==> config.mk <==
export PLATFORM = ihp-sg13g2
export DESIGN_NAME = cic_interpolator
export DESIGN_NICKNAME = d
export VERILOG_FILES = /design/src/rtl/cic_pkg.sv /design/src/rtl/cic_comb.sv /design/src/rtl/cic_interpolator.sv
export SDC_FILE = /design/constraint.sdc
export NUM_CORES = 1
export LEC_CHECK = 0
export BUFFER_PORTS_ARGS = -buffer_cell sg13g2_buf_4
export CORE_MARGIN = 22
export CORE_UTILIZATION = 30
export CTS_CLUSTER_SIZE = 4
export DETAILED_ROUTE_END_ITERATION = 8
export GPL_TIMING_DRIVEN = 0
export PLACE_DENSITY_LB_ADDON = 0.12
export SETUP_SLACK_MARGIN = 0.2
export SLEW_MARGIN = 20
export SYNTH_ARGS = -nofsm -noshare
export SYNTH_HDL_FRONTEND = slang
export SYNTH_SLANG_ARGS = --single-unit
export TNS_END_PERCENT = 100
==> constraint.sdc <==
create_clock -name clock -period 3.8 [get_ports clock]
set_input_delay 1.14 -clock clock [delete_from_list [all_inputs] [get_ports clock]]
set_output_delay 1.14 -clock clock [all_outputs]
set_load 0.01 [all_outputs]
==> src/rtl/cic_pkg.sv <==
// Shared CIC helpers: clog2 and derived-width functions, used by both the
// interpolator and the decimator so their accumulator sizing stays identical.
package cic_pkg;

    // Ceiling log2 for elaboration-time width computation.
    function automatic int clog2(input int value);
        int r;
        r = 0;
        for (int i = 0; i < 31; i++) begin
            if ((1 << i) < value) begin
                r = i + 1;
            end
        end
        return r;
    endfunction

    // Bit growth seen at the output of an N-stage CIC with factor 2**rate_log2,
    // after removing the R factor that zero-stuffing takes away.
    function automatic int cic_growth(input int stages, input int rate_log2);
        return (stages - 1) * rate_log2;
    endfunction

    // Accumulator width: input plus worst-case growth plus one bit per stage.
    function automatic int cic_acc_width(input int in_width, input int stages, input int growth);
        return in_width + stages + growth;
    endfunction

endpackage

==> src/rtl/cic_comb.sv <==
// One CIC comb stage: diff = data_in - data_in(previous enable).
// The difference is combinational; only the delay register is clocked.
module cic_comb
    import cic_pkg::*;
#(
    parameter int WIDTH = 25
) (
    input  logic                    clock,
    input  logic                    reset,
    input  logic                    enable,
    input  logic signed [WIDTH-1:0] data_in,
    output logic signed [WIDTH-1:0] diff
);

    logic signed [WIDTH-1:0] delay;

    // Capture the current input as the next sample's reference.
    always_ff @(posedge clock or posedge reset) begin
        if (reset) begin
            delay <= '0;
        end else if (enable) begin
            delay <= data_in;
        end
    end

    assign diff = data_in - delay;

endmodule

==> src/rtl/cic_interpolator.sv <==
// CIC interpolating filter: single-entry input holding register, STAGES comb
// stages at the low rate, zero-stuffing by RATE, STAGES integrators at the
// high rate (ce). Optional macro CIC_INTERP_ROUND_EN selects round-half-up
// with saturation on the output instead of plain truncation.
//
// Input interface: in_strobe is a one-clock write pulse, not a stalling
// handshake. in_ready high means the holding register is empty and a write is
// accepted. A write while full is dropped and sets sticky overrun, except when
// it lands on the same clock as a phase-0 consume, which frees the entry.
module cic_interpolator
    import cic_pkg::*;
#(
    parameter int IN_WIDTH  = 16,
    parameter int OUT_WIDTH = 16,
    parameter int STAGES    = 3,
    parameter int RATE      = 8
) (
    input  logic                        clock,
    input  logic                        reset,
    input  logic                        ce,
    input  logic                        in_strobe,
    input  logic signed [IN_WIDTH-1:0]  in_data,
    output logic                        in_ready,
    output logic                        out_strobe,
    output logic signed [OUT_WIDTH-1:0] out_data,
    output logic                        underrun,
    output logic                        overrun
);

    localparam int RATE_LOG2 = clog2(RATE);
    localparam int GROWTH    = cic_growth(STAGES, RATE_LOG2);
    localparam int ACC_WIDTH = cic_acc_width(IN_WIDTH, STAGES, GROWTH);
    localparam int TOP_BIT   = IN_WIDTH + GROWTH - 1;

    logic [RATE_LOG2-1:0]          phase;
    logic                          hold_full;
    logic signed [IN_WIDTH-1:0]    hold_data;
    logic                          phase_zero;
    logic                          tick0;
    logic                          consume;
    logic signed [ACC_WIDTH-1:0]   comb_sig [STAGES+1];
    logic signed [ACC_WIDTH-1:0]   integ [STAGES];
    logic signed [ACC_WIDTH-1:0]   integ_next [STAGES];
    logic signed [OUT_WIDTH-1:0]   out_next;

    assign phase_zero = (phase == '0);
    assign tick0      = ce && phase_zero;
    assign consume    = tick0 && hold_full;
    assign in_ready   = !hold_full;

    // When empty, hold_data still equals the last consumed sample, so an
    // underrun tick naturally repeats it.
    assign comb_sig[0] = {{(ACC_WIDTH-IN_WIDTH){hold_data[IN_WIDTH-1]}}, hold_data};

    for (genvar k = 0; k < STAGES; k++) begin : g_comb
        cic_comb #(
            .WIDTH(ACC_WIDTH)
        ) u_comb (
            .clock  (clock),
            .reset  (reset),
            .enable (tick0),
            .data_in(comb_sig[k]),
            .diff   (comb_sig[k+1])
        );
    end

    // Holding register and sticky flags; a consume and a write on the same
    // clock leave the register full with the new sample.
    always_ff @(posedge clock or posedge reset) begin
        if (reset) begin
            hold_full <= 1'b0;
            hold_data <= '0;
            overrun   <= 1'b0;
            underrun  <= 1'b0;
        end else begin
            if (in_strobe && (!hold_full || consume)) begin
                hold_data <= in_data;
                hold_full <= 1'b1;
            end else if (consume) begin
                hold_full <= 1'b0;
            end
            if (in_strobe && hold_full && !consume) begin
                overrun <= 1'b1;
            end
            if (tick0 && !hold_full) begin
                underrun <= 1'b1;
            end
        end
    end

    // Integrator next values: zero-stuffed comb output feeds the first stage,
    // later stages accumulate the previous stage's old value.
    always_comb begin
        for (int k = 0; k < STAGES; k++) begin
            integ_next[k] = integ[k];
        end
        integ_next[0] = integ[0] + (phase_zero ? comb_sig[STAGES] : '0);
        for (int k = 1; k < STAGES; k++) begin
            integ_next[k] = integ[k] + integ[k-1];
        end
    end

`ifdef CIC_INTERP_ROUND_EN
    localparam int LSB_POS = TOP_BIT - OUT_WIDTH + 1;
    localparam logic signed [ACC_WIDTH:0] HALF = (ACC_WIDTH+1)'((1 << LSB_POS) >> 1);
    logic signed [ACC_WIDTH:0]       rounded;
    logic [ACC_WIDTH-TOP_BIT:0]      upper;

    // Round half up, then saturate when the result leaves the output range.
    always_comb begin
        rounded = {integ_next[STAGES-1][ACC_WIDTH-1], integ_next[STAGES-1]} + HALF;
        upper   = rounded[ACC_WIDTH:TOP_BIT];
        if (upper == '0 || upper == '1) begin
            out_next = rounded[TOP_BIT -: OUT_WIDTH];
        end else if (rounded[ACC_WIDTH]) begin
            out_next = {1'b1, {(OUT_WIDTH-1){1'b0}}};
        end else begin
            out_next = {1'b0, {(OUT_WIDTH-1){1'b1}}};
        end
    end
`else
    // Truncate: keep the OUT_WIDTH bits ending at the unity-gain MSB.
    always_comb begin
        out_next = integ_next[STAGES-1][TOP_BIT -: OUT_WIDTH];
    end
`endif

    // High-rate datapath: phase counter, integrators and output register.
    always_ff @(posedge clock or posedge reset) begin
        if (reset) begin
            phase      <= '0;
            out_strobe <= 1'b0;
            out_data   <= '0;
            for (int k = 0; k < STAGES; k++) begin
                integ[k] <= '0;
            end
        end else begin
            out_strobe <= ce;
            if (ce) begin
                phase    <= phase + 1'b1;
                out_data <= out_next;
                for (int k = 0; k < STAGES; k++) begin
                    integ[k] <= integ_next[k];
                end
            end
        end
    end

endmodule
==> ihp-sg13g2_excerpts/config.mk <==
# Some lines of ihp-sg13g2/config.mk
# A value set with ?= is a default, which the design's own settings replace.
export DONT_USE_CELLS += \
sg13g2_lgcp_1 \
sg13g2_sighold \
sg13g2_slgcp_1 \
sg13g2_dfrbp_2
export MIN_ROUTING_LAYER    ?= Metal2
export MAX_ROUTING_LAYER    ?= Metal5
==> ihp-sg13g2_excerpts/tech.lef <==
# Some lines of ihp-sg13g2/lef/sg13g2_tech.lef
LAYER Metal1
  TYPE ROUTING ;
  DIRECTION HORIZONTAL ;
  PITCH 0.42 ;
  WIDTH 0.16 ;
END Metal1
LAYER Metal2
  TYPE ROUTING ;
  DIRECTION VERTICAL ;
  PITCH 0.48 ;
  WIDTH 0.20 ;
END Metal2
LAYER Metal3
  TYPE ROUTING ;
  DIRECTION HORIZONTAL ;
  PITCH 0.42 ;
  WIDTH 0.20 ;
END Metal3
LAYER Metal4
  TYPE ROUTING ;
  DIRECTION VERTICAL ;
  PITCH 0.48 ;
  WIDTH 0.20 ;
END Metal4
LAYER Metal5
  TYPE ROUTING ;
  DIRECTION HORIZONTAL ;
  PITCH 0.42 ;
  WIDTH 0.20 ;
END Metal5
# Some lines of ihp-sg13g2/lef/sg13g2_stdcell.lef
SITE CoreSite
  CLASS CORE ;
  SIZE 0.48 BY 3.78 ;
END CoreSite
==> ihp-sg13g2_excerpts/setRC.tcl <==
# Some lines of ihp-sg13g2/setRC.tcl
# kohm/um and pF/um, for estimates until the routed wires are extracted.
set_layer_rc -layer Metal2 -resistance 2.53519E-03 -capacitance 1.69121E-04
set_layer_rc -layer Metal3 -resistance 1.54329E-03 -capacitance 1.82832E-04
set_layer_rc -layer Metal4 -resistance 6.31424E-04 -capacitance 1.66454E-04
set_layer_rc -layer Metal5 -resistance 6.84051E-04 -capacitance 8.57431E-05
set_wire_rc -signal -resistance 2.07259E-03 -capacitance 1.73072E-04
set_wire_rc -clock -resistance 2.48603E-03 -capacitance 1.44812E-04
==> ihp-sg13g2_excerpts/cells.lib <==
/* Parts of the Liberty data used for synthesis and timing (excerpt, values as in the source).
   Cells: for some kinds of gate, the type with the most instances after synthesis (run 1). It also
   covers part of the worst setup path after layout (run 1). Some of that path's arcs have their
   delay table, with only the index points near the path's slews and loads. The other tables are
   samples, cut to their first index points. Other cells, attributes and tables are omitted. */
/* ihp-sg13g2/lib/sg13g2_stdcell_typ_1p20V_25C.lib */
library (sg13g2_stdcell_typ_1p20V_25C) {
  delay_model : table_lookup;
  capacitive_load_unit (1,pf);
  leakage_power_unit : "1pW";
  time_unit : "1ns";
  voltage_unit : "1V";
  input_threshold_pct_fall : 50;
  input_threshold_pct_rise : 50;
  nom_temperature : 25;
  nom_voltage : 1.2;
  output_threshold_pct_fall : 50;
  output_threshold_pct_rise : 50;
  slew_lower_threshold_pct_fall : 20;
  slew_lower_threshold_pct_rise : 20;
  slew_upper_threshold_pct_fall : 80;
  slew_upper_threshold_pct_rise : 80;
  operating_conditions (sg13g2_stdcell_typ_1p20V_25C) {
    process : 1;
    temperature : 25;
    voltage : 1.2;
  }
  power_lut_template (POWER_7x7ds1) {
    variable_1 : input_transition_time;
    variable_2 : total_output_net_capacitance;
  }
  lu_table_template (TIMING_DELAY_7x7ds1) {
    variable_1 : input_net_transition;
    variable_2 : total_output_net_capacitance;
  }
  power_lut_template (passive_POWER_7x1ds1) {
    variable_1 : input_transition_time;
  }
  cell (sg13g2_buf_1) {
    area : 7.2576;
    cell_leakage_power : 110.317;
    pin (X) {
      direction : "output";
      function : "A";
      max_capacitance : 0.3;
    }
    pin (A) {
      direction : "input";
      capacitance : 0.00226339;
    }
  }
  cell (sg13g2_buf_8) {
    area : 23.5872;
    pin (X) {
      direction : "output";
      function : "A";
      max_capacitance : 2.4;
      timing () {
        related_pin : "A";
        timing_sense : positive_unate;
        timing_type : combinational;
        cell_fall (TIMING_DELAY_7x7ds1) {
          index_1 ("0.0186, 0.0966");
          index_2 ("0.001, 0.1872");
          values ( \
            "0.0630408, 0.128584", \
            "0.100198, 0.166951" \
          );
        }
      }
    }
    pin (A) {
      direction : "input";
      capacitance : 0.00856578;
    }
  }
  cell (sg13g2_dfrbpq_1) {
    area : 48.9888;
    cell_leakage_power : 510.516;
    pin (Q) {
      direction : "output";
      function : "IQ";
      max_capacitance : 0.3;
    }
    pin (CLK) {
      direction : "input";
      capacitance : 0.00276968;
      internal_power () {
        rise_power (passive_POWER_7x1ds1) {
          index_1 ("0.0186, 0.0966, 0.174");
          values ( \
            "0.0110468, 0.0106605, 0.0106869" \
          );
        }
      }
    }
    pin (D) {
      direction : "input";
      capacitance : 0.00141962;
    }
    pin (RESET_B) {
      direction : "input";
      capacitance : 0.00508666;
    }
    ff (IQ,IQN) {
      clear : "RESET_B'";
      clocked_on : "CLK";
      next_state : "D";
    }
  }
  cell (sg13g2_dfrbpq_2) {
    area : 50.8032;
    pin (Q) {
      direction : "output";
      function : "IQ";
      max_capacitance : 0.6;
      timing () {
        related_pin : "CLK";
        timing_sense : non_unate;
        timing_type : rising_edge;
        cell_rise (TIMING_DELAY_7x7ds1) {
          index_1 ("0.0186, 0.0966, 0.174");
          index_2 ("0.001, 0.0468");
          values ( \
            "0.167479, 0.239245", \
            "0.205028, 0.276785", \
            "0.230715, 0.302456" \
          );
        }
      }
    }
    pin (CLK) {
      direction : "input";
      capacitance : 0.00277906;
    }
    pin (D) {
      direction : "input";
      capacitance : 0.00142328;
    }
    pin (RESET_B) {
      direction : "input";
      capacitance : 0.00513072;
    }
    ff (IQ,IQN) {
      clear : "RESET_B'";
      clocked_on : "CLK";
      next_state : "D";
    }
  }
  cell (sg13g2_nand2_1) {
    area : 7.2576;
    cell_leakage_power : 81.2456;
    pin (Y) {
      direction : "output";
      function : "!(A*B)";
      max_capacitance : 0.3;
    }
    pin (A) {
      direction : "input";
      capacitance : 0.00288593;
    }
    pin (B) {
      direction : "input";
      capacitance : 0.00297812;
    }
  }
  cell (sg13g2_nor3_2) {
    area : 16.3296;
    pin (Y) {
      direction : "output";
      function : "!(A+B+C)";
      max_capacitance : 0.6;
      timing () {
        related_pin : "C";
        timing_sense : negative_unate;
        timing_type : combinational;
        cell_fall (TIMING_DELAY_7x7ds1) {
          index_1 ("0.0186, 0.0966");
          index_2 ("0.001, 0.0468");
          values ( \
            "0.0219158, 0.0750388", \
            "0.0433905, 0.121461" \
          );
        }
      }
    }
    pin (A) {
      direction : "input";
      capacitance : 0.00575969;
    }
    pin (B) {
      direction : "input";
      capacitance : 0.0057518;
    }
    pin (C) {
      direction : "input";
      capacitance : 0.00557185;
    }
  }
  cell (sg13g2_o21ai_1) {
    area : 9.072;
    cell_leakage_power : 126.64;
    pin (Y) {
      direction : "output";
      function : "!((A1+A2)*B1)";
      max_capacitance : 0.3;
    }
    pin (A1) {
      direction : "input";
      capacitance : 0.00337155;
    }
    pin (A2) {
      direction : "input";
      capacitance : 0.0033406;
    }
    pin (B1) {
      direction : "input";
      capacitance : 0.00320963;
    }
  }
  cell (sg13g2_or4_1) {
    area : 14.5152;
    pin (X) {
      direction : "output";
      function : "(A+B+C+D)";
      max_capacitance : 0.3;
      timing () {
        related_pin : "B";
        timing_sense : positive_unate;
        timing_type : combinational;
        cell_fall (TIMING_DELAY_7x7ds1) {
          index_1 ("0.0186, 0.0966, 0.174");
          index_2 ("0.001, 0.0234, 0.039");
          values ( \
            "0.181325, 0.268258, 0.309495", \
            "0.207851, 0.294941, 0.336359", \
            "0.227657, 0.315357, 0.35701" \
          );
        }
      }
    }
    pin (A) {
      direction : "input";
      capacitance : 0.00258785;
    }
    pin (B) {
      direction : "input";
      capacitance : 0.00249715;
    }
    pin (C) {
      direction : "input";
      capacitance : 0.00246439;
    }
    pin (D) {
      direction : "input";
      capacitance : 0.00238229;
    }
  }
  cell (sg13g2_xnor2_1) {
    area : 14.5152;
    cell_leakage_power : 194.767;
    pin (Y) {
      direction : "output";
      function : "!(A^B)";
      max_capacitance : 0.3;
      internal_power () {
        related_pin : "B";
        rise_power (POWER_7x7ds1) {
          index_1 ("0.0186, 0.0966, 0.174");
          index_2 ("0.001, 0.0234, 0.039");
          values ( \
            "0.00795466, 0.0079216, 0.00774113", \
            "0.00761747, 0.00777512, 0.00773681", \
            "0.00762305, 0.00778906, 0.00773407" \
          );
        }
      }
    }
    pin (A) {
      direction : "input";
      capacitance : 0.00562179;
    }
    pin (B) {
      direction : "input";
      capacitance : 0.00508831;
    }
  }
}
* Yosys cells after proc, flatten, opt, wreduce, memory -nomap -nowiden
Cells that the tools add are included.
** Word-level totals
- Bits in registers :: 172
- Input bits :: 20
- Logic and storage cells :: 34
** Operators by class
- Add/subtract/negate cells :: 7
- Mux-type cells :: 3
- Reduce and logical (&&, ||, !) cells :: 11
** Operators with widths (number)
- $add A25 B25 Y25 :: 3
- $mux W25 :: 1
- $sub A25 B25 Y25 :: 1
- $sub A17 B17 Y18 :: 1
- $sub A16 B16 Y17 :: 1
- $logic_and A1 B1 Y1 :: 6
- $add A3 B1 Y3 const B :: 1
- $logic_not A3 Y1 :: 1
- $logic_not A1 Y1 :: 2
- $mux W1 :: 2
- $reduce_bool A2 Y1 :: 1
- $logic_or A1 B1 Y1 :: 1

* Depth between registers and ports, before layout
Gate-level depths: netlist (run 1).
- Depth in word-level cells :: 6
- Gate-level depth with buffers :: 34

* Modules after synthesis
Synthesis (run 1) repeated with hierarchy kept, for this count alone.
** Second synthesis, totals
- Cells, all modules :: 1822
- Area, all modules :: 24737.9 sq um
** By module, submodules not included
- cic_interpolator :: times used 1, cells an instance 919, area each 12491.3 sq um, sequential area each 4360.0 sq um
- cic_comb :: times used 3, cells an instance 301, area each 4082.2 sq um, sequential area each 1224.7 sq um

* Worst setup path before layout (run 1)
Ideal clock, no wire load.
- Path kind :: reg-to-reg
- Start point :: register g_comb[0].u_comb.delay[0]
- End point :: register integ[69] in the netlist's numbering
- Library setup time :: 0.124 ns
- Arrival :: 3.955 ns
- Data required time :: 3.676 ns
- Path slack :: -0.279 ns
- Stages on the path, launching flop included :: 33
- Buffers on the path :: 8
- Clock period less this slack :: 4.079 ns
- Path through :: dfrbpq_1 buf_8 nor2b_2 a221oi_1 buf_4 or3_1 buf_4 nand4_1 buf_2 and4_1 buf_1 nor4_1 nand4_1 and3_1 a221oi_1 xnor2_1 and2_1 buf_2 or4_1 buf_2 a21oi_1 or3_1 a21oi_1 a22oi_1 nand4_1 a221oi_1 nand2_1 and3_2 a221oi_1 or2_1 buf_2 nor3_1 or4_1
** On the way
- Word-level cells in the longest chain between the ends :: 5
** RTL lines
- start, declared :: line cic_comb.sv:15 : logic signed [WIDTH-1:0] delay;
- start signal, assigned :: line cic_comb.sv:22 : delay <= data_in;
- $sub A16 B16 Y17 :: line cic_comb.sv:26 : assign diff = data_in - delay;
- $sub A17 B17 Y18 :: line cic_comb.sv:26
- $sub A25 B25 Y25 :: line cic_comb.sv:26
- $mux W25 :: line cic_interpolator.sv:97 : integ_next[0] = integ[0] + (phase_zero ? comb_sig[STAGES] : '0);
- $add A25 B25 Y25 :: line cic_interpolator.sv:97
- end signal, assigned by index :: line cic_interpolator.sv:143 : integ[k] <= integ_next[k];
- end, declared :: line cic_interpolator.sv:42 : logic signed [ACC_WIDTH-1:0] integ [STAGES];
No other way between the ends.
A chain may end at the register's enable or synchronous reset.

* Final worst setup path (run 1)
Same ends and word-level chain as after synthesis.

* Use of the excerpt's cells after synthesis (run 1)
** Instances and area
- xnor2_1 :: number 150, area of all instances 2177.3 sq um
- nand2_1 :: number 145, area of all instances 1052.4 sq um
- dfrbpq_1 :: number 140, area of all instances 6858.4 sq um
- buf_1 :: number 114, area of all instances 827.4 sq um
- o21ai_1 :: number 104, area of all instances 943.5 sq um
- or4_1 :: number 12, area of all instances 174.2 sq um
- buf_8 :: number 2, area of all instances 47.2 sq um
- types not in the excerpt (28) :: number 712, area of all instances 7349.7 sq um
- all cells :: number 1379, area of all instances 19430.0 sq um

* Slew, load and delay along the final worst setup path (run 1)
With extracted wires. A load is pins plus wire; the timer also models wire resistance, so a delay can differ from the table's value at that load.
** Start of the path
- Path kind :: reg-to-reg
- Launch clock arrival :: 0.3732 ns
** Arcs
- dfrbpq_2 :: arc CLK->Q, edges rise->rise, wire delay to the input 0.0000 ns, input transition 0.0292 ns, fanout 1, output load 0.0092 pF, arc delay 0.1854 ns
- buf_8 :: arc A->X, edges rise->rise, wire delay to the input 0.0000 ns, input transition 0.0333 ns, fanout 4, output load 0.0161 pF, arc delay 0.0689 ns
- nor2b_2 :: arc B_N->Y, edges rise->rise, wire delay to the input 0.0002 ns, input transition 0.0220 ns, fanout 3, output load 0.0146 pF, arc delay 0.1204 ns
- a221oi_1 :: arc B2->Y, edges rise->fall, wire delay to the input 0.0002 ns, input transition 0.0759 ns, fanout 1, output load 0.0051 pF, arc delay 0.0902 ns
- buf_4 :: arc A->X, edges fall->fall, wire delay to the input 0.0000 ns, input transition 0.0840 ns, fanout 3, output load 0.0175 pF, arc delay 0.1053 ns
- buf_8 :: arc A->X, edges fall->fall, wire delay to the input 0.0002 ns, input transition 0.0297 ns, fanout 6, output load 0.0232 pF, arc delay 0.0761 ns
- or3_1 :: arc C->X, edges fall->fall, wire delay to the input 0.0002 ns, input transition 0.0242 ns, fanout 1, output load 0.0092 pF, arc delay 0.1420 ns
- buf_8 :: arc A->X, edges fall->fall, wire delay to the input 0.0000 ns, input transition 0.0513 ns, fanout 6, output load 0.0266 pF, arc delay 0.0875 ns
- a22oi_1 :: arc B2->Y, edges fall->rise, wire delay to the input 0.0003 ns, input transition 0.0260 ns, fanout 2, output load 0.0168 pF, arc delay 0.1456 ns
- nor3_2 :: arc B->Y, edges rise->fall, wire delay to the input 0.0002 ns, input transition 0.1864 ns, fanout 2, output load 0.0092 pF, arc delay 0.0870 ns
- a221oi_1 :: arc A2->Y, edges fall->rise, wire delay to the input 0.0001 ns, input transition 0.0559 ns, fanout 3, output load 0.0121 pF, arc delay 0.2325 ns
- a221oi_1 :: arc B2->Y, edges rise->fall, wire delay to the input 0.0001 ns, input transition 0.2119 ns, fanout 1, output load 0.0047 pF, arc delay 0.1275 ns
- (+15 left out)
- buf_1 :: arc A->X, edges fall->fall, wire delay to the input 0.0001 ns, input transition 0.0654 ns, fanout 1, output load 0.0045 pF, arc delay 0.0810 ns
- buf_1 :: arc A->X, edges fall->fall, wire delay to the input 0.0001 ns, input transition 0.0251 ns, fanout 1, output load 0.0049 pF, arc delay 0.0651 ns
- buf_1 :: arc A->X, edges fall->fall, wire delay to the input 0.0000 ns, input transition 0.0250 ns, fanout 1, output load 0.0044 pF, arc delay 0.0638 ns
- buf_1 :: arc A->X, edges fall->fall, wire delay to the input 0.0000 ns, input transition 0.0236 ns, fanout 1, output load 0.0040 pF, arc delay 0.0623 ns
- nor3_1 :: arc C->Y, edges fall->rise, wire delay to the input 0.0000 ns, input transition 0.0226 ns, fanout 1, output load 0.0071 pF, arc delay 0.1113 ns
- a21oi_1 :: arc B1->Y, edges rise->fall, wire delay to the input 0.0001 ns, input transition 0.1293 ns, fanout 1, output load 0.0038 pF, arc delay 0.0595 ns
- and3_2 :: arc B->X, edges fall->fall, wire delay to the input 0.0000 ns, input transition 0.0489 ns, fanout 2, output load 0.0138 pF, arc delay 0.1123 ns
- a221oi_1 :: arc B1->Y, edges fall->rise, wire delay to the input 0.0002 ns, input transition 0.0371 ns, fanout 2, output load 0.0093 pF, arc delay 0.1761 ns
- or2_1 :: arc B->X, edges rise->rise, wire delay to the input 0.0001 ns, input transition 0.1797 ns, fanout 1, output load 0.0103 pF, arc delay 0.1367 ns
- buf_8 :: arc A->X, edges rise->rise, wire delay to the input 0.0001 ns, input transition 0.0541 ns, fanout 4, output load 0.0275 pF, arc delay 0.0834 ns
- nor3_2 :: arc C->Y, edges rise->fall, wire delay to the input 0.0003 ns, input transition 0.0280 ns, fanout 1, output load 0.0063 pF, arc delay 0.0310 ns
- or4_1 :: arc B->X, edges fall->fall, wire delay to the input 0.0001 ns, input transition 0.0399 ns, fanout 1, output load 0.0025 pF, arc delay 0.1945 ns
** End of the path
- Arrival :: 4.6894 ns
- Data required time :: 4.0509 ns
- Path slack :: -0.6385 ns

==> reports/summary.txt, run 1 <==
Synth Net Count: 1399
CTS root buf: buf_8
share of layout cells above drive strength 1: 12.79%
Worst-Skew Late Latency: 0.37 ns
# diodes: 0
height of the die: 298.5 microns
most frequent cell after synthesis: xnor2_1
FF/Latch Area: 0.006864 sq mm
FP Rows: 67
WP data arrival: 4.69 ns
Final Non-Filler Cells: 1681
max cap viols: 0
synth top area cells: dfrbpq_1 (35%), xnor2_1 (11%), nand2_1 (5.4%), o21ai_1 (4.9%), mux2_1 (4.5%)
cells on worst reg2reg path: 38
GR Util All Layers: 5.949%
cts hold-fix bufs: 0
Layout area overhead: 21.57%
Starting DRT DRC Count: 432
Worst Clk Skew: 0.006776 ns
placed cell count: 1480
xor/xnor share of the synthesized area: 14.27%
io pins: 40
cell accounting for the most synthesized area: dfrbpq_1
Hold Path Sink: integ[21]
R2R Path Start: g_comb[0].u_comb.delay[0]
# Taps: 0
number of synthesized register bits: 140
CP endpoint kind: flip-flop
H-tree levels: 5
DR WL/cell: 23.87 microns
top cells by instance count after synthesis: xnor2_1 (150), nand2_1 (145), dfrbpq_1 (140)
CTS Buf Count: 49
failing checks: fanout limit, setup timing
CP Launch Type: flip-flop
Yosys cell types: 35
Filler cells: 4173
YS warnings: 1
DR vias: 9969
Avg Cell Area, Syn: 14.09 sq um
Worst-Margin Slew: 0.3664 ns
crit path kind: reg2reg
GPL Wtd Cong: 0.4721
unrepaired setup endpoints after global routing: true
CTS max path bufs: 3
r2r setup slk: -0.64 ns
cell depth of the worst hold path: 1
max-fanout violation count: 1
min-delay src: integ[21]
compound-gate portion of the synthesized area: 14.24%
Synth Cell Area: 0.01943 sq mm
Synth top area share: 35.30%
detailed-placement wirelength estimate: 29830 microns
Critical Path RT: 4.05 ns
Worst path slowest cell: a221oi_1
Overflow after GRT: 0
Final Worst Setup Slack: -0.6385 ns
final wirelength: 40130 microns
main combinational cell family by area after synthesis: simple AND/OR/NAND/NOR gates
final hold vios: 0
CTS tree: built
mux contribution to synthesized area: 4.482%
Syn Inst Count: 1379
post-synthesis sequential area ratio: 35.30%
setup TNS: -3.792 ns
status: finished with violations
DRC: 0
initial antenna violation count: 0
Hold WC Path Type: reg2reg
Die X: 298.5 microns
clk sink count: 140
Initial Utilization: 30.16%
first-pass GRT wire length: 63580 microns
worst-path maximum fanout: 8
final period utilization: 116.8%
multi-input logic area: 0.01161 sq mm
Max Freq: 225.3 MHz
Core Region: 0.06443 sq mm
post-synthesis simple-gate area fraction: 24.96%
clock transition at the registers of the reported paths: 0.03 ns
Via density: 5.930
drt pass-1 iters: 5
Nets: 1691
final core utilization: 36.66%
Post-DRT Antenna Nets: 0
largest net degree at the start of global routing: 17
Final Critical Period: 4.439 ns
count of final setup violators: 8
critical register-to-register path endpoint: integ[69]
die area: 0.08910 sq mm
vias in the first global route: 10080
Max Transition Viols Final: 0
Main synth FF type: dfrbpq_1
Slew headroom: 85.39%
Max stage delay on crit path: 0.23 ns
IO Port Bufs: 39
## worst max path at each step
stage,from,endpoint,slack [ns],depth (start not counted)
6_report,g_comb[0].u_comb.delay[0],integ[69],-0.64,38
5_1_grt,g_comb[0].u_comb.delay[0],integ[71],-0.96,33
3_3_place_gp,g_comb[0].u_comb.delay[0],integ[71],-0.91,30
3_5_place_dp,g_comb[0].u_comb.delay[0],integ[71],-1.20,33
4_1_cts,g_comb[0].u_comb.delay[0],integ[71],-0.54,37
2_1_floorplan,g_comb[0].u_comb.delay[0],integ[71],-0.18,32
## state kept, by name, indices dropped and copies added, names as in the netlist
register             count
g_comb.u_comb.delay     51
hold_data               16
hold_full                1
integ                   51
out_data                15
out_strobe               1
overrun                  1
phase                    3
underrun                 1
## stage by stage
| step | hold slack [ns] | cell area [sq um] | setup slack, ns |
|---|---|---|---|
| finish | 0.2766 | 23620 | -0.6385 |
| global route | 0.2880 | 23620 | -0.9569 |
| CTS | 0.2791 | 23170 | -0.5386 |
| detailed placement | 0.2715 | 20500 | -1.197 |
| global placement | 0.2688 | 20050 | -0.9068 |
| floorplan | 0.2581 | 19480 | -0.1768 |
## cells by family after synthesis
logic type                Yosys count
and+or+nand+nor                   544
AOI/OAI and AO/OA                 269
xor gates and xnor gates          191
buffers and inverters             187
DFF                               140
muxes                              48
## layout make-up
| class | instances | area share [%] |
|---|---|---|
| Multi-Input combinational cell | 1052 | 49.17 |
| Clock buffer | 49 | 6.368 |
| Sequential cell | 140 | 29.06 |
| Inverter | 60 | 1.390 |
| Timing Repair Buffer | 241 | 9.056 |
| Clock inverter | 12 | 0.2765 |
| Buffer | 127 | 4.685 |
## per-layer routing
| metal | up-vias | track usage, % | wire length [microns] |
|---|---|---|---|
| Metal5 | - | 0 | 0 |
| Metal4 | 0 | 0.09158 | 919 |
| Metal3 | 137 | 9.604 | 17430 |
| Metal2 | 4432 | 14.62 | 21780 |
| Metal1 | 5400 | - | - |
## placed cells by master (no fill, tap or decap), types with 31 or more instances in the layout
master / synthesis / final
buf_4: 2 / 47
buf_8: 2 / 43
inv_1: 60 / 71
o21ai_1: 104 / 104
mux2_1: 48 / 48
a21oi_1: 89 / 70
nor3_1: 45 / 31
a221oi_1: 38 / 38
nand2b_1: 31 / 31
buf_2: 9 / 39
xnor2_1: 150 / 150
nand2_1: 145 / 142
buf_1: 114 / 272
nor2_1: 104 / 92
xor2_1: 41 / 41
dfrbpq_1: 140 / 137
nand3_1: 34 / 34
## critical path: cells and delay by family (launching register included)
kind	cells	cell delay, ns
and+or+nand+nor	14	1.65
buffers and inverters	15	1.28
AOI/OAI and AO/OA	7	1.00
xor gates and xnor gates	2	0.21
DFF	1	0.19
## timing repair
action / CTS / global route
pin swaps: 90 / 79
endpoints found under the setup margin: 18 / 18
setup buffers: 99 / 41
resized for setup: 65 / 35
Power of run 1 is left out: the tool's default activity adds up to more than one toggle a clock period on the data nets, which glitch-free logic cannot reach.
==> run 2, diff against run 1 <==
- SYNTH_HIERARCHICAL: default -> 1
==> run 2 against run 1 <==
The flow still finishes with violations (fanout limit, setup timing). Utilization is 0.47 points lower. Via count is 21% higher. Worst hold slack got worse by 0.0024 ns. Clock-buffer cell count did not move. First-iteration DRC count rose by 53%. Fmax is 10% lower. Clock skew is 0.00078 ns lower. Critical path type unchanged. Critical endpoint is now integ[71]. Highest routed layer is now Metal5.
==> reports/summary.txt, run 2 <==
Largest regs: g_comb.u_comb/delay (66), integ (51), hold_data (16) (was g_comb.u_comb.delay (51), integ (51), hold_data (16))
max reg flops: 66
H-tree levels: 5 (unchanged)
Synth Cell Area: 0.02290 sq mm (was 0.01943 sq mm)
Initial Utilization: 30.49% (was 30.16%)
drt pass-1 iters: 4 (was 5)
share of layout cells above drive strength 1: 11.74% (was 12.79%)
Core Region: 0.07512 sq mm (was 0.06443 sq mm)
Starting DRT DRC Count: 659 (was 432)
Layout area overhead: 18.69% (was 21.57%)
detailed-placement wirelength estimate: 36510 microns (was 29830 microns)
GR Util All Layers: 6.002% (was 5.949%)
Worst path slowest cell: nor4_2 (was a221oi_1)
DRC: 0 (unchanged)
Max stage delay on crit path: 0.21 ns (was 0.23 ns)
Via density: 5.985 (was 5.930)
CTS Buf Count: 49 (unchanged)
Post-DRT Antenna Nets: 0 (unchanged)
Max Freq: 202.1 MHz (was 225.3 MHz)
io pins: 40 (unchanged)
vias in the first global route: 11720 (was 10080)
worst hold margin: 0.2742 ns (was 0.2766 ns)
CTS max path bufs: 3 (unchanged)
final wirelength: 47560 microns (was 40130 microns)
final hold vios: 0 (unchanged)
Final Non-Filler Cells: 2011 (was 1681)
Worst Clk Skew: 0.005996 ns (was 0.006776 ns)
# diodes: 0 (unchanged)
Filler cells: 4937 (was 4173)
Final Worst Setup Slack: -1.147 ns (was -0.6385 ns)
R2R Path Start: hold_data[1] (was g_comb[0].u_comb.delay[0])
cts hold-fix bufs: 0 (unchanged)
Final Critical Period: 4.947 ns (was 4.439 ns)
unrepaired setup endpoints after global routing: true (unchanged)
final core utilization: 36.19% (was 36.66%)
initial antenna violation count: 1 (was 0)
status: finished with violations (unchanged)
min-delay src: integ[21] (unchanged)
worst-path maximum fanout: 5 (was 8)
Worst-Margin Slew: 0.3301 ns (was 0.3664 ns)
die area: 0.1026 sq mm (was 0.08910 sq mm)
Critical path origin: hold_data[1] (was g_comb[0].u_comb.delay[0])
most frequent cells in the layout: buf_1 (292), nand2_1 (181), dfrbpq_1 (152), xnor2_1 (140), o21ai_1 (139) (was buf_1 (272), xnor2_1 (150), nand2_1 (142), dfrbpq_1 (137), o21ai_1 (104))
clock transition at the registers of the reported paths: 0.03 ns (about the same)
Placement Setup Slack: -1.478 ns (was -1.197 ns)
DR WL/cell: 23.65 microns (was 23.87 microns)
clk sink count: 155 (was 140)
Syn Inst Count: 1684 (was 1379)
commonest non-fill, non-tap cell in the layout: buf_1 (unchanged)
CTS root buf: buf_8 (unchanged)
Avg Cell Area, Syn: 13.60 sq um (was 14.09 sq um)
CP Launch Type: flip-flop (unchanged)
max-fanout violation count: 1 (unchanged)
Worst-Skew Late Latency: 0.38 ns (was 0.37 ns)
placed cell count: 1797 (was 1480)
failing checks: fanout limit, setup timing (unchanged)
CP endpoint kind: flip-flop (unchanged)
WP data arrival: 5.22 ns (was 4.69 ns)
final period utilization: 130.2% (was 116.8%)
crit path kind: reg2reg (unchanged)
IO Port Bufs: 39 (unchanged)
largest net degree at the start of global routing: 17 (unchanged)
Synth Net Count: 1704 (was 1399)
height of the die: 320.3 microns (was 298.5 microns)
Max Transition Viols Final: 0 (unchanged)
Overflow after GRT: 0 (unchanged)
CTS tree: built (unchanged)
FP Rows: 72 (was 67)
GPL Wtd Cong: 0.4729 (was 0.4721)
Critical Path RT: 4.07 ns (was 4.05 ns)
# Taps: 0 (unchanged)
Hold WC Path Type: reg2reg (unchanged)
max cap viols: 0 (unchanged)
CP most frequent cell: buf_1
Slew headroom: 86.84% (was 85.39%)
Die X: 320.3 microns (was 298.5 microns)
YS warnings: 6 (was 1)
DR vias: 12040 (was 9969)
first-pass GRT wire length: 73490 microns (was 63580 microns)
register with the most flip-flops: g_comb.u_comb/delay
count of final setup violators: 11 (was 8)
Nets: 2028 (was 1691)
run 2: changes by cell type in the layout (fill, tap and decap cells not counted), moves of 16 or more:
cell / change
a21oi_1: +16
a22oi_1: +16
and2_1: +19
buf_1: +20
mux2_1: +20
nand2_1: +39
nand2b_1: +50
nor2_1: +19
nor2b_1: +43
o21ai_1: +35
xor2_1: +19
run 2: layout make-up:
cell class | count | area, sq um | share of cell area (%)
multi-input combinational | 1336 | 14320 | 52.68
inverter | 83 | 459.0 | 1.688
timing repair buffer | 273 | 2377 | 8.743
clock buffer | 49 | 1504 | 5.533
buffer | 110 | 898.1 | 3.304
clock inverter | 5 | 27.22 | 0.1001
sequential | 155 | 7599 | 27.95
run 2: through the flow:
step | setup TNS [ns] | instance area (sq um)
finish | -8.908 | 27190
global route | -13.90 | 27190
CTS | -7.737 | 26700
detailed placement | -10.58 | 24130
global placement | -14.17 | 23590
floorplan | -2.298 | 23030
run 2: worst paths after layout:
| kind | depth (start not counted) | slack [ns] | end |
|---|---|---|---|
| max | 40 | -1.15 | integ[71] |
| min reg2reg | 1 | 0.27 | integ[21] |
| max in group asynchronous | 6 | 1.89 | phase[2] |
| min in group asynchronous | 3 | 1.28 | g_comb[1].u_comb/delay[7] |
| min | 1 | 0.27 | integ[21] |
| max reg2reg | 40 | -1.15 | integ[71] |
run 2: repair_timing:
item	CTS	global route
pin swaps	69	66
endpoints found under the setup margin	16	20
gates resized for setup	43	31
setup buffers	110	50
run 2: worst max-delay path, delay by kind of cell, from the launching register on:
family	cells	cell delay, ns
AO/OA/AOI/OAI	13	1.56
XOR/XNOR	3	0.40
buffers and inverters	10	0.98
flip-flops	1	0.19
AND/OR/NAND/NOR	14	1.68
run 2: metal layers:
metal   vias to the layer above  GRT usage [%]  wire length (microns)
Metal5                        -              0                      3
Metal2                     5373          15.35                  26820
Metal4                        2        0.09523                   1422
Metal1                     6443              -                      -
Metal3                      218          9.206                  19310
Power of run 2 is left out for the same reason.
==> run 3, diff against run 2 <==
- CTS_BUF_LIST: default -> sg13g2_buf_4 sg13g2_buf_8 sg13g2_buf_16
- HOLD_SLACK_MARGIN: default -> 0.03
- PLACE_DENSITY_LB_ADDON: 0.12 -> default
==> run 3 against run 2 <==
The flow still finishes with violations (fanout limit, setup timing). Critical path depth rose by 1. Critical path type unchanged. Fmax shrank 2.3%. Global-route usage is 0.28 points lower. Critical endpoint unchanged. Sequential cell count unchanged.
==> reports/summary.txt, run 3 (synthesized netlist as in run 2, its figures left out) <==
io pins: 40 (unchanged)
CTS max path bufs: 3 (unchanged)
most frequent cells in the layout: buf_1 (340), nand2_1 (180), dfrbpq_1 (151), xnor2_1 (140), o21ai_1 (139) (was buf_1 (292), nand2_1 (181), dfrbpq_1 (152), xnor2_1 (140), o21ai_1 (139))
# Taps: 0 (unchanged)
first-pass GRT wire length: 72570 microns (was 73490 microns)
CP Launch Type: flip-flop (unchanged)
Filler cells: 4747 (was 4937)
Worst Clk Skew: 0.009353 ns (was 0.005996 ns)
detailed-placement wirelength estimate: 33500 microns (was 36510 microns)
height of the die: 320.3 microns (unchanged)
Hold WC Path Type: reg2reg (unchanged)
Max Freq: 197.4 MHz (was 202.1 MHz)
Starting DRT DRC Count: 669 (was 659)
DR WL/cell: 22.59 microns (was 23.65 microns)
final hold vios: 0 (unchanged)
clk sink count: 155 (unchanged)
FF/Latch Area: 0.007601 sq mm (was 0.007599 sq mm)
commonest non-fill, non-tap cell in the layout: buf_1 (unchanged)
CTS root buf: buf_8 (unchanged)
Slew headroom: 87.82% (was 86.84%)
r2r setup slk: -1.27 ns (was -1.15 ns)
Via density: 6.169 (was 5.985)
CTS tree: built (unchanged)
Worst path slowest cell: nand4_1 (was nor4_2)
Largest regs: g_comb.u_comb/delay (66), integ (51), hold_data (16) (unchanged)
final period utilization: 133.3% (was 130.2%)
unrepaired setup endpoints after global routing: true (unchanged)
GPL Wtd Cong: 0.4726 (was 0.4729)
max cap viols: 0 (unchanged)
DRC: 0 (unchanged)
Worst-Skew Late Latency: 0.38 ns (about the same)
Post-DP Area: 0.02412 sq mm (was 0.02413 sq mm)
clock transition at the registers of the reported paths: 0.03 ns (about the same)
Die X: 320.3 microns (unchanged)
multi-input logic area: 0.01437 sq mm (was 0.01432 sq mm)
register with the most flip-flops: g_comb.u_comb/delay (unchanged)
# diodes: 0 (unchanged)
H-tree levels: 5 (unchanged)
GR Util All Layers: 5.721% (was 6.002%)
Overflow after GRT: 0 (unchanged)
Final Worst Setup Slack: -1.266 ns (was -1.147 ns)
drt pass-1 iters: 5 (was 4)
Critical path buffers and inverters: 12 (was 10)
Critical Path RT: 4.06 ns (was 4.07 ns)
Layout area overhead: 20.78% (was 18.69%)
initial antenna violation count: 0 (was 1)
DR vias: 12750 (was 12040)
count of final setup violators: 11 (unchanged)
Core Region: 0.07512 sq mm (unchanged)
Initial Utilization: 30.49% (unchanged)
Max Transition Viols Final: 0 (unchanged)
failing checks: fanout limit, setup timing (unchanged)
WP data arrival: 5.32 ns (was 5.22 ns)
share of layout cells above drive strength 1: 12.25% (was 11.74%)
Post-DRT Antenna Nets: 0 (unchanged)
Worst-Margin Slew: 0.3055 ns (was 0.3301 ns)
FP Rows: 72 (unchanged)
final instance area: 0.02766 sq mm (was 0.02719 sq mm)
largest net degree at the start of global routing: 17 (unchanged)
vias in the first global route: 11830 (was 11720)
CP most frequent cell: buf_2 (was buf_1)
Nets: 2083 (was 2028)
final wirelength: 46660 microns (was 47560 microns)
CP endpoint kind: flip-flop (unchanged)
max reg flops: 66 (unchanged)
IO Port Bufs: 39 (unchanged)
Final Critical Period: 5.066 ns (was 4.947 ns)
die area: 0.1026 sq mm (unchanged)
CP top delay family: compound AO/OA/AOI/OAI gates (was simple AND/OR/NAND/NOR gates)
status: finished with violations (unchanged)
Max stage delay on crit path: 0.22 ns (was 0.21 ns)
worst-path maximum fanout: 5 (unchanged)
CTS Buf Count: 49 (unchanged)
max-fanout violation count: 1 (unchanged)
crit path kind: reg2reg (unchanged)
## run 3: cell count changes in the layout (fill, tap and decap cells not counted), moves of 2 or more
cell,change
buf_1,+48
buf_2,+6
nor3_1,-2
nor2b_2,+3
a21oi_2,+4
nor3_2,+2
a21oi_1,-4
buf_8,+2
nor2b_1,-3
## run 3: final timing paths
kind / from / end / depth (start not counted)
max in group asynchronous: reset / integ[54] / 6
setup reg to reg: hold_data[0] / integ[71] / 41
hold / removal: integ[21] / integ[21] / 1
hold reg to reg: integ[21] / integ[21] / 1
setup / recovery: hold_data[0] / integ[71] / 41
min in group asynchronous: reset / g_comb[1].u_comb/delay[8] / 3
## run 3: cell type report
| cell class | instances | share of cell area (%) |
|---|---|---|
| Timing Repair Buffer | 328 | 10.16 |
| Clock inverter | 5 | 0.09838 |
| Inverter | 83 | 1.646 |
| Clock buffer | 49 | 5.437 |
| Sequential cell | 155 | 27.47 |
| Buffer | 110 | 3.253 |
| Multi-Input combinational cell | 1336 | 51.93 |
## run 3: metal layers
layer   part of all wire, %  track usage, %  vias to the layer above  routed length, microns
Metal5                    0               0                        -                       0
Metal4                  5.7          0.2484                        0                    2654
Metal3                   42           8.979                      436                   19700
Metal2                   52           14.21                     5768                   24310
Metal1                    -               -                     6541                       -
## run 3: per-stage QoR
| step | utilization, % | worst slack [ns] | hold WS (ns) | instances | setup TNS, ns |
|---|---|---|---|---|---|
| 2_1_floorplan | - | -0.5697 | 0.2581 | 1684 | -2.298 |
| 4_1_cts | 35.56 | -1.007 | 0.2813 | 1970 | -5.919 |
| 3_5_place_dp | 32.12 | -1.381 | 0.2741 | 1796 | -9.450 |
| 6_report | 36.83 | -1.266 | 0.2750 | 2066 | -8.164 |
| 5_1_grt | 36.83 | -1.626 | 0.2966 | 2066 | -12.48 |
| 3_3_place_gp | 31.41 | -1.243 | 0.2720 | 1723 | -7.938 |
## run 3: repair_timing
item,in CTS,in global routing
endpoints found under the setup margin,14,22
setup buffers,120,96
pin swaps,64,85
hold buffers,0,0
hold endpoints to repair,0,0
resized for setup,42,54
Power of run 3 is left out for the same reason.
